<file path="src/rtl/qpu_exu_oitf_mq.sv">
// Outstanding-instruction FIFO: records long-pipe rd/qubit owners at dispatch, frees in order at write-back.
// Latency: allocate/retire take effect on the next edge; hazard matches are combinational over registered entries. Backpressure: dis_ready low while full.
module qpu_exu_oitf_mq #(
    parameter int DEPTH     = 4,
    parameter int RFIDX_W   = 5,
    parameter int QUBIT_NUM = 8,
    localparam int PTR_W    = $clog2(DEPTH)
) (
    input  logic                 clk,
    input  logic                 rst,
    input  logic                 flush,
    input  logic                 dis_ena,
    output logic                 dis_ready,
    input  logic                 dis_rdwen,
    input  logic [RFIDX_W-1:0]   dis_rdidx,
    input  logic                 dis_qfren,
    input  logic [QUBIT_NUM-1:0] dis_qubitlist,
    output logic [PTR_W-1:0]     dis_ptr,
    input  logic                 ret_ena,
    output logic [PTR_W-1:0]     ret_ptr,
    output logic                 ret_rdwen,
    output logic [RFIDX_W-1:0]   ret_rdidx,
    output logic                 ret_qfren,
    output logic [QUBIT_NUM-1:0] ret_qubitlist,
    input  logic                 disp_rs1en,
    input  logic                 disp_rs2en,
    input  logic                 disp_rdwen,
    input  logic [RFIDX_W-1:0]   disp_rs1idx,
    input  logic [RFIDX_W-1:0]   disp_rs2idx,
    input  logic [RFIDX_W-1:0]   disp_rdidx,
    input  logic [QUBIT_NUM-1:0] disp_qubitlist,
    output logic                 oitfrd_match_disprs1,
    output logic                 oitfrd_match_disprs2,
    output logic                 oitfrd_match_disprd,
    output logic                 oitfqf_match_dispql,
    output logic                 oitf_empty,
    output logic [PTR_W:0]       oitf_count
);

    localparam logic [PTR_W:0] PTR_ONE = {{PTR_W{1'b0}}, 1'b1};

    logic [PTR_W:0]                  wr_ptr_q, wr_ptr_d, rd_ptr_q, rd_ptr_d;
    logic [DEPTH-1:0]                valid_q, valid_d;
    logic [DEPTH-1:0]                rdwen_q, rdwen_d;
    logic [DEPTH-1:0]                qfren_q, qfren_d;
    logic [DEPTH-1:0][RFIDX_W-1:0]   rdidx_q, rdidx_d;
    logic [DEPTH-1:0][QUBIT_NUM-1:0] qlist_q, qlist_d;

    logic             full, empty, alloc, retire;
    logic [PTR_W-1:0] wr_idx, rd_idx;
    logic             rs1_hit, rs2_hit, rd_hit, qf_hit;

    assign wr_idx = wr_ptr_q[PTR_W-1:0];
    assign rd_idx = rd_ptr_q[PTR_W-1:0];

    // Extra wrap bit distinguishes full from empty when the index bits coincide.
    assign full   = (wr_idx == rd_idx) && (wr_ptr_q[PTR_W] != rd_ptr_q[PTR_W]);
    assign empty  = (wr_ptr_q == rd_ptr_q);
    assign alloc  = dis_ena & ~full;
    assign retire = ret_ena & ~empty;

    assign dis_ready     = ~full;
    assign dis_ptr       = wr_idx;
    assign ret_ptr       = rd_idx;
    assign ret_rdwen     = rdwen_q[rd_idx];
    assign ret_rdidx     = rdidx_q[rd_idx];
    assign ret_qfren     = qfren_q[rd_idx];
    assign ret_qubitlist = qlist_q[rd_idx];
    assign oitf_empty    = empty;
    assign oitf_count    = wr_ptr_q - rd_ptr_q;

    always_comb begin
        wr_ptr_d = wr_ptr_q;
        rd_ptr_d = rd_ptr_q;
        valid_d  = valid_q;
        rdwen_d  = rdwen_q;
        rdidx_d  = rdidx_q;
        qfren_d  = qfren_q;
        qlist_d  = qlist_q;
        if (flush) begin
            wr_ptr_d = '0;
            rd_ptr_d = '0;
            valid_d  = '0;
        end else begin
            // Alloc and retire never target the same slot: alloc needs !full, retire needs !empty.
            if (alloc) begin
                valid_d[wr_idx] = 1'b1;
                rdwen_d[wr_idx] = dis_rdwen;
                rdidx_d[wr_idx] = dis_rdidx;
                qfren_d[wr_idx] = dis_qfren;
                qlist_d[wr_idx] = dis_qubitlist;
                wr_ptr_d        = wr_ptr_q + PTR_ONE;
            end
            if (retire) begin
                valid_d[rd_idx] = 1'b0;
                rd_ptr_d        = rd_ptr_q + PTR_ONE;
            end
        end
    end

    always_ff @(posedge clk or posedge rst) begin
        if (rst) begin
            wr_ptr_q <= '0;
            rd_ptr_q <= '0;
            valid_q  <= '0;
            rdwen_q  <= '0;
            rdidx_q  <= '0;
            qfren_q  <= '0;
            qlist_q  <= '0;
        end else begin
            wr_ptr_q <= wr_ptr_d;
            rd_ptr_q <= rd_ptr_d;
            valid_q  <= valid_d;
            rdwen_q  <= rdwen_d;
            rdidx_q  <= rdidx_d;
            qfren_q  <= qfren_d;
            qlist_q  <= qlist_d;
        end
    end

    always_comb begin
        rs1_hit = 1'b0;
        rs2_hit = 1'b0;
        rd_hit  = 1'b0;
        qf_hit  = 1'b0;
        for (int i = 0; i < DEPTH; i++) begin
            rs1_hit = rs1_hit | (valid_q[i] & rdwen_q[i] & (rdidx_q[i] == disp_rs1idx));
            rs2_hit = rs2_hit | (valid_q[i] & rdwen_q[i] & (rdidx_q[i] == disp_rs2idx));
            rd_hit  = rd_hit  | (valid_q[i] & rdwen_q[i] & (rdidx_q[i] == disp_rdidx));
            qf_hit  = qf_hit  | (valid_q[i] & qfren_q[i] & (|(qlist_q[i] & disp_qubitlist)));
        end
    end

    assign oitfrd_match_disprs1 = disp_rs1en & rs1_hit;
    assign oitfrd_match_disprs2 = disp_rs2en & rs2_hit;
    assign oitfrd_match_disprd  = disp_rdwen & rd_hit;
    assign oitfqf_match_dispql  = qf_hit;

endmodule

</file>
<file path="config.mk">
export PLATFORM = asap7
export DESIGN_NAME = qpu_exu_oitf_mq
export DESIGN_NICKNAME = d
export VERILOG_FILES = /design/src/rtl/qpu_exu_oitf_mq.sv
export SDC_FILE = /design/constraint.sdc
export NUM_CORES = 1
export LEC_CHECK = 0
export BUFFER_PORTS_ARGS = -buffer_cell BUFx2_ASAP7_75t_R
export CAP_MARGIN = 20
export CORE_MARGIN = 1.5
export CORE_UTILIZATION = 53
export CORNER = WC
export CTS_CLUSTER_DIAMETER = 40
export CTS_CLUSTER_SIZE = 40
export DETAILED_ROUTE_END_ITERATION = 10
export GPL_TIMING_DRIVEN = 0
export PLACE_DENSITY = 0.79
export SLEW_MARGIN = 20
export SYNTH_ARGS = -nofsm -noshare
export SYNTH_HDL_FRONTEND = slang
export SYNTH_SLANG_ARGS = --single-unit
</file>
<file path="constraint.sdc">
# times in ps, capacitances in fF
create_clock -name clk -period 450 [get_ports clk]
set_clock_uncertainty 10 [all_clocks]
set_input_delay 22.5 -clock clk [delete_from_list [all_inputs] [get_ports clk]]
set_output_delay 22.5 -clock clk [all_outputs]
set_load 5 [all_outputs]
</file>
==> results_dict.tcl, run 1 <==
set metrics [dict create \
    grt_pass1_vias 5735 \
    n_fill_cell 593 \
    fp.dieH_um 14.6 \
    slowest_stage "DFFASRHQNx1" \
    peakVddDrop_mv 3.15 \
    grt-ovfl-total 0 \
    endpoint "oitfrd_match_disprs1" \
    cts_tree "built" \
    yosys_warnings 1 \
    port_buffers 67 \
    worst_setup_path_start_kind "flip-flop" \
    hold_class "input port to flip-flop" \
    worst-path-buf-inv 1 \
    path_cells "XOR2x2 -> AND5x1 -> AO32x1 -> OR3x1 -> AND2x2 -> BUFx6f" \
    r2r_slack_ps -17 \
    drive_gt1_share_pct 55.5 \
    max_clock_freq_ghz 2.05 \
    setup-violations-final 69 \
    r2r_cells 7 \
    maxCapViolCount 0 \
    slew_headroom_pct 47.0 \
    netlist.area_leader.share_pct 36.9 \
    crit_start "rdidx_q[12]" \
    period_share_pct 109 \
    hold_start "dis_qubitlist[3]" \
    r2r-start "rd_ptr_q[1]" \
    violations "negative setup slack" \
    die-area_um2 214 \
    synth_cell_types 34 \
    status "finished with violations" \
    htree_levels 3 \
    setup_slack_ps -38.4 \
    dp_hpwl_um 1350 \
    cp_slowest_stage_delay_ps 123 \
    viasPerCell 7.31 \
    cts.sinks 70 \
    antenna_cells 0 \
    setup_tns_ps -766 \
    p_per_area_nw_per_um2 8110 \
    place.gp.congestion 0.566 \
    yosys.area.top_type "DFFASRHQNx1" \
    die_w_um 14.6 \
    grt_usage_pct 11.4 \
    placementRows 42 \
    seq_area_um2 26.5 \
    coreArea_um2 132 \
    reg2reg_to "qlist_q[16]" \
    area_growth_pct 38.3 \
    first_pass_iters 4 \
    clock_latency_ps 92 \
    num_vias 6414 \
    power.leakage_nw 1180 \
    holdWs_ps 9.70 \
    synth_area_um2 71.9 \
    clockBufferDepth 2 \
    rsz0062_at_grt "yes" \
    drc_errors 0 \
    hold_violations 0 \
    final_nets 839 \
    drt-total-wl_um 2170 \
    netlist_top_cells_area "DFFASRHQNx1, NAND2x1, XOR2x2" \
    multi_input_area_um2 41.4 \
    wire_per_inst_um 2.47 \
    period_minus_slack_ps 488 \
    num_io_pins 74 \
    slew_viol_final 0 \
    tightest_slew_ps 170 \
    endpoint_kind "output pin" \
    crit_family "flip-flops" \
    path_class "flip-flop to output pin" \
    synth-seq-cells 70 \
    cp_data_arrival_time_ps 456 \
    avgSynthCellArea_um2 0.136 \
    ys_seq_area_share_pct 36.9 \
    grt_max_degree 26 \
    first_iter_violations 184 \
    layout_common_cells "BUFx2, DFFASRHQNx1, TIEHIx1" \
    layout_commonest_cell "BUFx2" \
    cp.depth 6 \
    pre_cts_ws_ps -15.1 \
    grt_first_pass_wirelength_um 3050 \
    required_ps 418 \
    cts_root_buffer "BUFx4" \
    path_clk_slew_ps 35 \
    synthCells 528 \
    ant_nets 0 \
    numCtsBuffers 9 \
    crit_fanout 4 \
    start_util_pct 54.6 \
]
## worst reg2reg max path, stage by stage, from the launching register on
cell and delay [ps]:
DFFASRHQNx1 106, BUFx6f 41, XNOR2x1 41, AND3x4 49, OR4x1 81, BUFx6f 53
NAND2x1 25, OA21x2 34
## layout make-up
class	instances	area share, %
timing repair buffer	185	16.6
tap	84	2.46
multi-input combinational	359	41.7
clock buffer	13	1.61
sequential	70	26.7
buffer	45	5.43
tie	70	3.08
inverter	52	2.45
## metal layers
layer	vias to the layer above	routed length (um)	global-route usage, %	part of all wire (%)
M7	-	0	0	0
M6	0	0	0	0
M5	0	58	2.13	2.7
M4	68	278	3.00	13
M3	600	1150	25.3	53
M2	3534	687	24.8	32
M1	2212	-	-	-
## worst min-delay path by stage
stage	slack (ps)	end	cells past startpoint
2_1_floorplan	7	valid_q[1]	1
3_3_place_gp	35	valid_q[1]	2
3_5_place_dp	35	valid_q[1]	2
4_1_cts	0.6	qlist_q[25]	5
5_1_grt	6	qlist_q[18]	4
6_report	10	qlist_q[19]	4
## kinds of logic (layout without fill, tap and decap cells)
family,count (synthesis),count (layout),synth area share [%]
compound gates,155,155,24.0
xor+xnor,50,50,11.2
fa+ha+maj,1,1,0.284
buf+inv,98,295,8.48
flops,70,70,36.9
other cells,1,70,0.0609
simple gates,153,153,19.1
## where the power goes
part / switching, W / internal [W] / total, W
registers: 0.0000353 / 0.000194 / 0.000230
clock network: 0.0000477 / 0.0000516 / 0.0000993
logic: 0.000217 / 0.000259 / 0.000477
## synth_stat cells
cell type / n
AND2x2: 6
AND3x1: 8
AND3x2: 1
AND4x1: 10
AND5x1: 3
AO21x1: 26
AO221x1: 1
AO22x1: 16
AO31x2: 2
AO32x1: 3
AOI21x1: 1
AOI221x1: 1
AOI22x1: 6
BUFx2: 34
BUFx3: 6
BUFx4f: 2
BUFx6f: 4
DFFASRHQNx1: 70
FAx1: 1
INVx1: 52
NAND2x1: 86
NOR2x1: 16
OA211x2: 21
OA21x2: 67
OA222x2: 1
OA22x2: 2
OAI21x1: 8
OR2x2: 9
OR3x1: 7
OR4x1: 7
TIEHIx1: 1
XNOR2x1: 2
XNOR2x2: 4
XOR2x2: 44
## through the flow
stage	instances	cell area, um2	utilization (%)	total power (W)
final	878	99.4	75.5	0.000806
after global routing	878	99.4	75.5	0.000826
after detailed placement	750	82.8	62.9	0.000595
after floorplan	597	74.9	-	0.000524
after global placement	748	82.2	62.5	0.000589
after CTS	859	94.8	72.0	0.000761
## sequential cells by signal, summed over array words and instances, names as in the netlist
name and count:
qlist_q 32, rdidx_q 20, qfren_q 4, rdwen_q 4
valid_q 4, rd_ptr_q 3, wr_ptr_q 3
## repair_timing
item                       in CTS  in global routing
pin swaps                      26                 19
cloned                          4                  4
hold buffers                   36                  1
setup buffers                  56                 15
setup endpoints to repair      82                 67
gates resized for setup        94                 62
hold endpoints to repair      110                  9
Note: power is estimated with default switching activity, not from simulation.
==> run 2, diff against run 1 <==
==> constraint.sdc (replaced) <==
# times in ps, capacitances in fF
create_clock -name clk -period 440 [get_ports clk]
set_clock_uncertainty 10 [all_clocks]
set_input_delay 22 -clock clk [delete_from_list [all_inputs] [get_ports clk]]
set_output_delay 22 -clock clk [all_outputs]
set_load 5 [all_outputs]
==> run 2 against run 1 <==
  * The run still ends with negative setup slack unresolved
  * Register-to-register slack worse by 7 ps
  * Worst hold slack worse by 4.7 ps
  * Flip-flop and latch count stayed put
  * Critical path type unchanged
  * Largest power group unchanged
==> results_dict.tcl, run 2 (synthesis gave the netlist of run 1 again) <==
set metrics [dict create \
    final_nets 841 \
    num_vias 6334 \
    period_minus_slack_ps 489 \
    worst_setup_path_start_kind "flip-flop" \
    holdWs_ps 4.99 \
    placementRows 42 \
    die_w_um 14.6 \
    cts_tree "built" \
    cp_data_arrival_time_ps 457 \
    crit_start "rdidx_q[13]" \
    r2r_cells 7 \
    grt_max_degree 26 \
    slew_viol_final 0 \
    n_fill_cell 633 \
    first_pass_iters 4 \
    setup-violations-final 80 \
    slowest_stage "DFFASRHQNx1" \
    multi_input_area_um2 39.7 \
    maxCapViolCount 0 \
    path_clk_slew_ps 33 \
    start_util_pct 54.6 \
    crit_top_cell "BUFx6f" \
    top_regs "qlist_q (32), rdidx_q (20)" \
    crit_fanout 5 \
    finalNonFillerCells 880 \
    clock_latency_ps 92 \
    netSwitchingFraction_pct 36.9 \
    max_clock_freq_ghz 2.04 \
    path_cells "BUFx6f -> OA22x2 -> AND5x1 -> AO32x1 -> OR3x1 -> AND2x2 -> BUFx6f" \
    cp_slowest_stage_delay_ps 100 \
    numCtsBuffers 9 \
    endpoint_kind "output pin" \
    drt-total-wl_um 2130 \
    cts_root_buffer "BUFx4" \
    dp.cells 750 \
    post-route-util_pct 73.9 \
    violations "negative setup slack" \
    internal_power_w 0.000508 \
    place.gp.congestion 0.566 \
    largest-register "qlist_q" \
    antenna_cells 0 \
    r2r_slack_ps -24 \
    dp_hpwl_um 1350 \
    area_growth_pct 35.4 \
    grt_first_pass_wirelength_um 3080 \
    seq_area_um2 26.5 \
    endpoint "oitfrd_match_disprs1" \
    required_ps 408 \
    ant_nets 0 \
    viasPerCell 7.20 \
    port_buffers 67 \
    fp.dieH_um 14.6 \
    first_iter_violations 225 \
    hold_class "input port to flip-flop" \
    coreArea_um2 132 \
    setup_tns_ps -1352 \
    status "finished with violations" \
    layout_common_cells "BUFx2, NAND2x1, DFFASRHQNx1, TIEHIx1, OA21x2" \
    drive_gt1_share_pct 52.3 \
    p_clk_share_pct 12.6 \
    drc_errors 0 \
    p_comb_share_pct 58.5 \
    period_share_pct 111 \
    worst-path-buf-inv 2 \
    peakVddDrop_mv 3.19 \
    largest_reg_flops 32 \
    path_class "flip-flop to output pin" \
    htree_levels 3 \
    rsz0062_at_grt "yes" \
    r2r-start "rd_ptr_q[1]" \
    crit_family "simple AND/OR/NAND/NOR gates" \
    cts.sinks 70 \
    grt_usage_pct 11.5 \
    num_io_pins 74 \
    grt-ovfl-total 0 \
    clockBufferDepth 2 \
    p_switching_w 0.000298 \
    p_per_area_nw_per_um2 8290 \
    layout_commonest_cell "BUFx2" \
    grt_pass1_vias 5793 \
    tightest_slew_ps 170 \
    wire_per_inst_um 2.43 \
    hold_violations 0 \
    seq_power_share_pct 28.9 \
    die-area_um2 214 \
    slew_headroom_pct 47.0 \
    setup_slack_ps -49.0 \
    power.leakage_nw 1150 \
    reg2reg_to "qlist_q[28]" \
    cp.depth 7 \
]
## run 2: cell count changes in the layout (fill, tap and decap cells not counted), sizes merged
cell,previous run,this run
BUF,243,245
## run 2: what timing repair did
item                                    in CTS  in global routing
setup buffers                               58                 19
gates resized for setup                    106                 24
pin swaps                                   28                 21
endpoints found under the setup margin      83                 81
gates cloned                                 6                  1
hold buffers                                36                  1
endpoints found under the hold margin      110                  5
## run 2: metal layers
layer,routed length (um),vias to the layer above,track usage (%)
M3,1130,581,24.9
M1,-,2216,-
M6,0,0,0
M2,649,3466,24.6
M7,0,-,0
M4,287,71,3.13
M5,67,0,3.21
## run 2: tightest hold or removal path, stage by stage
cell and delay [ps]:
BUFx2 19, BUFx2 25, INVx1 33, AND3x1 34
## run 2: through the flow
stage,setup WS [ps],instance area (um2),total power [W]
detailed placement,-25.1,82.8,0.000609
global route,-60.3,97.4,0.000828
finish,-49.0,97.4,0.000807
global placement,-24.9,82.2,0.000602
CTS,-45.5,95.5,0.000782
floorplan,7.96,74.9,0.000536
## run 2: worst min path at each step
stage             endpoint    startpoint  cells after the start  slack (ps)
2_1_floorplan   valid_q[1]         flush                      1           7
3_3_place_gp    valid_q[1]         flush                      2          34
3_5_place_dp    valid_q[1]         flush                      2          34
4_1_cts        qlist_q[25]           rst                      5         0.1
5_1_grt         rdidx_q[3]  dis_rdidx[3]                      4           5
6_report       rd_ptr_q[1]         flush                      4           5
## run 2: power by group through the flow
stage,sequential [W],combinational (W),clock (W)
global placement,0.000249,0.000353,0
floorplan,0.000241,0.000295,0
detailed placement,0.000249,0.000360,0
finish,0.000233,0.000473,0.000101
CTS,0.000233,0.000449,0.000100
global route,0.000235,0.000486,0.000106
## run 2: area by class of cell
type	instances	share of cell area [%]
Timing Repair Buffer	189	16.8
Multi-Input combinational cell	359	40.8
Inverter	52	2.50
Sequential cell	70	27.3
Tie cell	70	3.15
Clock buffer	13	1.65
Buffer	43	5.33
Tap cell	84	2.52
==> run 3, diff against run 2 <==
--- a/config.mk
+++ b/config.mk
@@ -5,16 +5,17 @@
 export SDC_FILE = /design/constraint.sdc
 export NUM_CORES = 1
 export LEC_CHECK = 0
+export ABC_AREA = 1
 export BUFFER_PORTS_ARGS = -buffer_cell BUFx2_ASAP7_75t_R
 export CAP_MARGIN = 20
 export CORE_MARGIN = 1.5
-export CORE_UTILIZATION = 53
+export CORE_UTILIZATION = 55
 export CORNER = WC
 export CTS_CLUSTER_DIAMETER = 40
 export CTS_CLUSTER_SIZE = 40
 export DETAILED_ROUTE_END_ITERATION = 10
 export GPL_TIMING_DRIVEN = 0
-export PLACE_DENSITY = 0.79
+export PLACE_DENSITY = 0.8
 export SLEW_MARGIN = 20
 export SYNTH_ARGS = -nofsm -noshare
 export SYNTH_HDL_FRONTEND = slang
==> run 3 against run 2 <==
  * The flow finishes with violations (negative hold slack, negative setup slack)
  * Cell area increased by 23%
  * Maximum frequency grew 4.3%
  * Sequential share of layout area down 5.1 points
  * Final cell count grew 13%
  * Flip-flop and latch count unchanged
  * Register-to-register slack got worse by 5 ps
  * Count of clock-buffer cells in the layout is 1 lower
  * Die area up 20%
  * Utilization decreased by 1.4 points
  * Power fell by 15%
  * Non-clock buffer count decreased by 3
  * Highest routed layer is now M6
==> results_dict.tcl, run 3 <==
set metrics [dict create \
    area_growth_pct 28.4 \
    yosys_warnings 1 \
    port_buffers 54 \
    placementRows 47 \
    synthCells 637 \
    tightest_slew_ps 114 \
    holdWs_ps -0.444 \
    hold_violations 1 \
    cts_tree "built" \
    synth_area_um2 93.4 \
    finalNonFillerCells 990 \
    synth-seq-cells 70 \
    slew_viol_final 0 \
    endpoint_kind "flip-flop" \
    synth_cell_types 34 \
    drc_errors 0 \
    synthTopCellsByCount "INVx1, DFFASRHQNx1, NAND2x1, OAI21x1" \
    numCtsBuffers 9 \
    period_minus_slack_ps 469 \
    dp_hpwl_um 1670 \
    cts.sinks 70 \
    worst_setup_path_start_kind "flip-flop" \
    power.leakage_nw 1260 \
    ys.flop_type "DFFASRHQNx1" \
    pre_cts_ws_ps -57.3 \
    fp.dieH_um 16.0 \
    grt_pass1_vias 6551 \
    crit_start "rd_ptr_q[1]" \
    wire_per_inst_um 2.43 \
    maxCapViolCount 0 \
    cts_root_buffer "BUFx4" \
    period_share_pct 107 \
    setup_tns_ps -1353 \
    yosys.area.top_type "DFFASRHQNx1" \
    dp.cells 856 \
    endpoint "qlist_q[5]" \
    grt_max_degree 32 \
    layout_common_cells "BUFx2, INVx1, DFFASRHQNx1, TIEHIx1, NAND2x1" \
    r2r_slack_ps -29 \
    crit_fanout 7 \
    grt_usage_pct 10.8 \
    antenna_cells 0 \
    viasPerCell 7.15 \
    setup_slack_ps -29.0 \
    largest-register "qlist_q" \
    die-area_um2 257 \
    r2r-start "rd_ptr_q[1]" \
    r2r_cells 11 \
    synth_most_common_cell "INVx1" \
    hold_class "input port to flip-flop" \
    layout_commonest_cell "BUFx2" \
    ant_nets 0 \
    grt_first_pass_wirelength_um 3530 \
    die_w_um 16.0 \
    drt-total-wl_um 2410 \
    num_vias 7080 \
    avgSynthCellArea_um2 0.147 \
    clockBufferDepth 2 \
    synthArstFlopShare_pct 100 \
    path_class "flip-flop to flip-flop" \
    netlist_top_cells_area "DFFASRHQNx1, NAND3x2, OAI21x1" \
    first_pass_iters 4 \
    p_per_area_nw_per_um2 5760 \
    netlist.area_leader.share_pct 28.4 \
    first_iter_violations 130 \
    top_regs "qlist_q (32), rdidx_q (20)" \
    setup-violations-final 72 \
    final_nets 941 \
    violations "negative hold slack, negative setup slack" \
    peakVddDrop_mv 1.81 \
    place.gp.congestion 0.578 \
    status "finished with violations" \
    hold_start "dis_qubitlist[1]" \
    reg2reg_to "qlist_q[5]" \
    num_io_pins 74 \
    required_ps 498 \
    cp_data_arrival_time_ps 527 \
    clock_latency_ps 92 \
    drive_gt1_share_pct 44.5 \
    start_util_pct 56.5 \
    path_clk_slew_ps 35 \
    rsz0062_at_grt "yes" \
    largest_reg_flops 32 \
    slew_headroom_pct 64.5 \
    coreArea_um2 165 \
    ys_seq_area_share_pct 28.4 \
    htree_levels 3 \
    max_clock_freq_ghz 2.13 \
    grt-ovfl-total 0 \
]
[run 3: cell types whose count changed in the layout (fill, tap and decap cells not counted), moves of 21 or more]
cell / change
OA21x2: -60
OAI21x1: +59
NAND3x2: +34
NAND3x1: +28
INVx1: +25
NAND2x2: +25
AO21x1: -22
OA211x2: -21
[run 3: cells by family after synthesis]
| family | synth area share [%] |
|---|---|
| simple gates | 33.6 |
| flops | 28.4 |
| xor+xnor | 7.07 |
| other cells | 0.0469 |
| compound gates | 20.5 |
| fa+ha+maj | 0.219 |
| buf+inv | 10.1 |
[run 3: how the worst min path moves through the flow]
stage | to | depth (start not counted)
after floorplan | wr_ptr_q[0] | 2
after global placement | rdwen_q[0] | 3
after detailed placement | qlist_q[17] | 2
after CTS | rdidx_q[3] | 4
after global routing | rdidx_q[14] | 4
final | qlist_q[17] | 5
[run 3: cell type report]
| type | count | area (um2) |
|---|---|---|
| tie cells | 70 | 3.06 |
| flip-flops and latches | 70 | 26.5 |
| clock inverters | 1 | 0.0875 |
| inverters | 90 | 4.32 |
| repair buffers | 177 | 17.1 |
| fillers | 751 | 45.3 |
| well taps | 94 | 2.74 |
| plain buffers | 52 | 6.42 |
| multi-input cells | 424 | 58.2 |
| clock buffers | 12 | 1.34 |
[run 3: repair_timing]
item	CTS	global route
endpoints found under the hold margin	135	2
endpoints found under the setup margin	77	83
hold buffers	37	2
cloned	4	5
pin swaps	45	48
setup buffers	47	28
resized for setup	93	48
[run 3: worst max-delay path: stages (launching register included)]
cell and delay (ps):
DFFASRHQNx1 103, BUFx6f 44, BUFx6f 28, XNOR2x1 34, NAND2x2 21, OAI21x1 33, NOR2x2 28, BUFx6f 38
BUFx6f 30, BUFx12f 28, NAND3x2 20, NAND2x2 18
[run 3: through the flow]
stage,hold WS [ps],power (W),instance area (um2),util (%)
after floorplan,30.3,0.000480,96.9,-
after global placement,66.2,0.000534,104,62.7
after detailed placement,32.4,0.000541,104,63.1
after CTS,1.98,0.000664,115,69.7
after global routing,1.03,0.000710,120,72.6
final,-0.444,0.000690,120,72.6
[run 3: report_power, final]
group | switching, W | internal [W]
Combinational | 0.000224 | 0.000175
Clock | 0.0000509 | 0.0000433
Sequential | 0.0000287 | 0.000167
[run 3: layer usage]
layer  GRT usage [%]  share of wire [%]  wire length [um]
M2              23.0                 33               789
M3              23.6                 53              1280
M4              2.91                 11               268
M5              2.37                2.7                66
M6                 0              0.083                 2
M7                 0                  0                 0
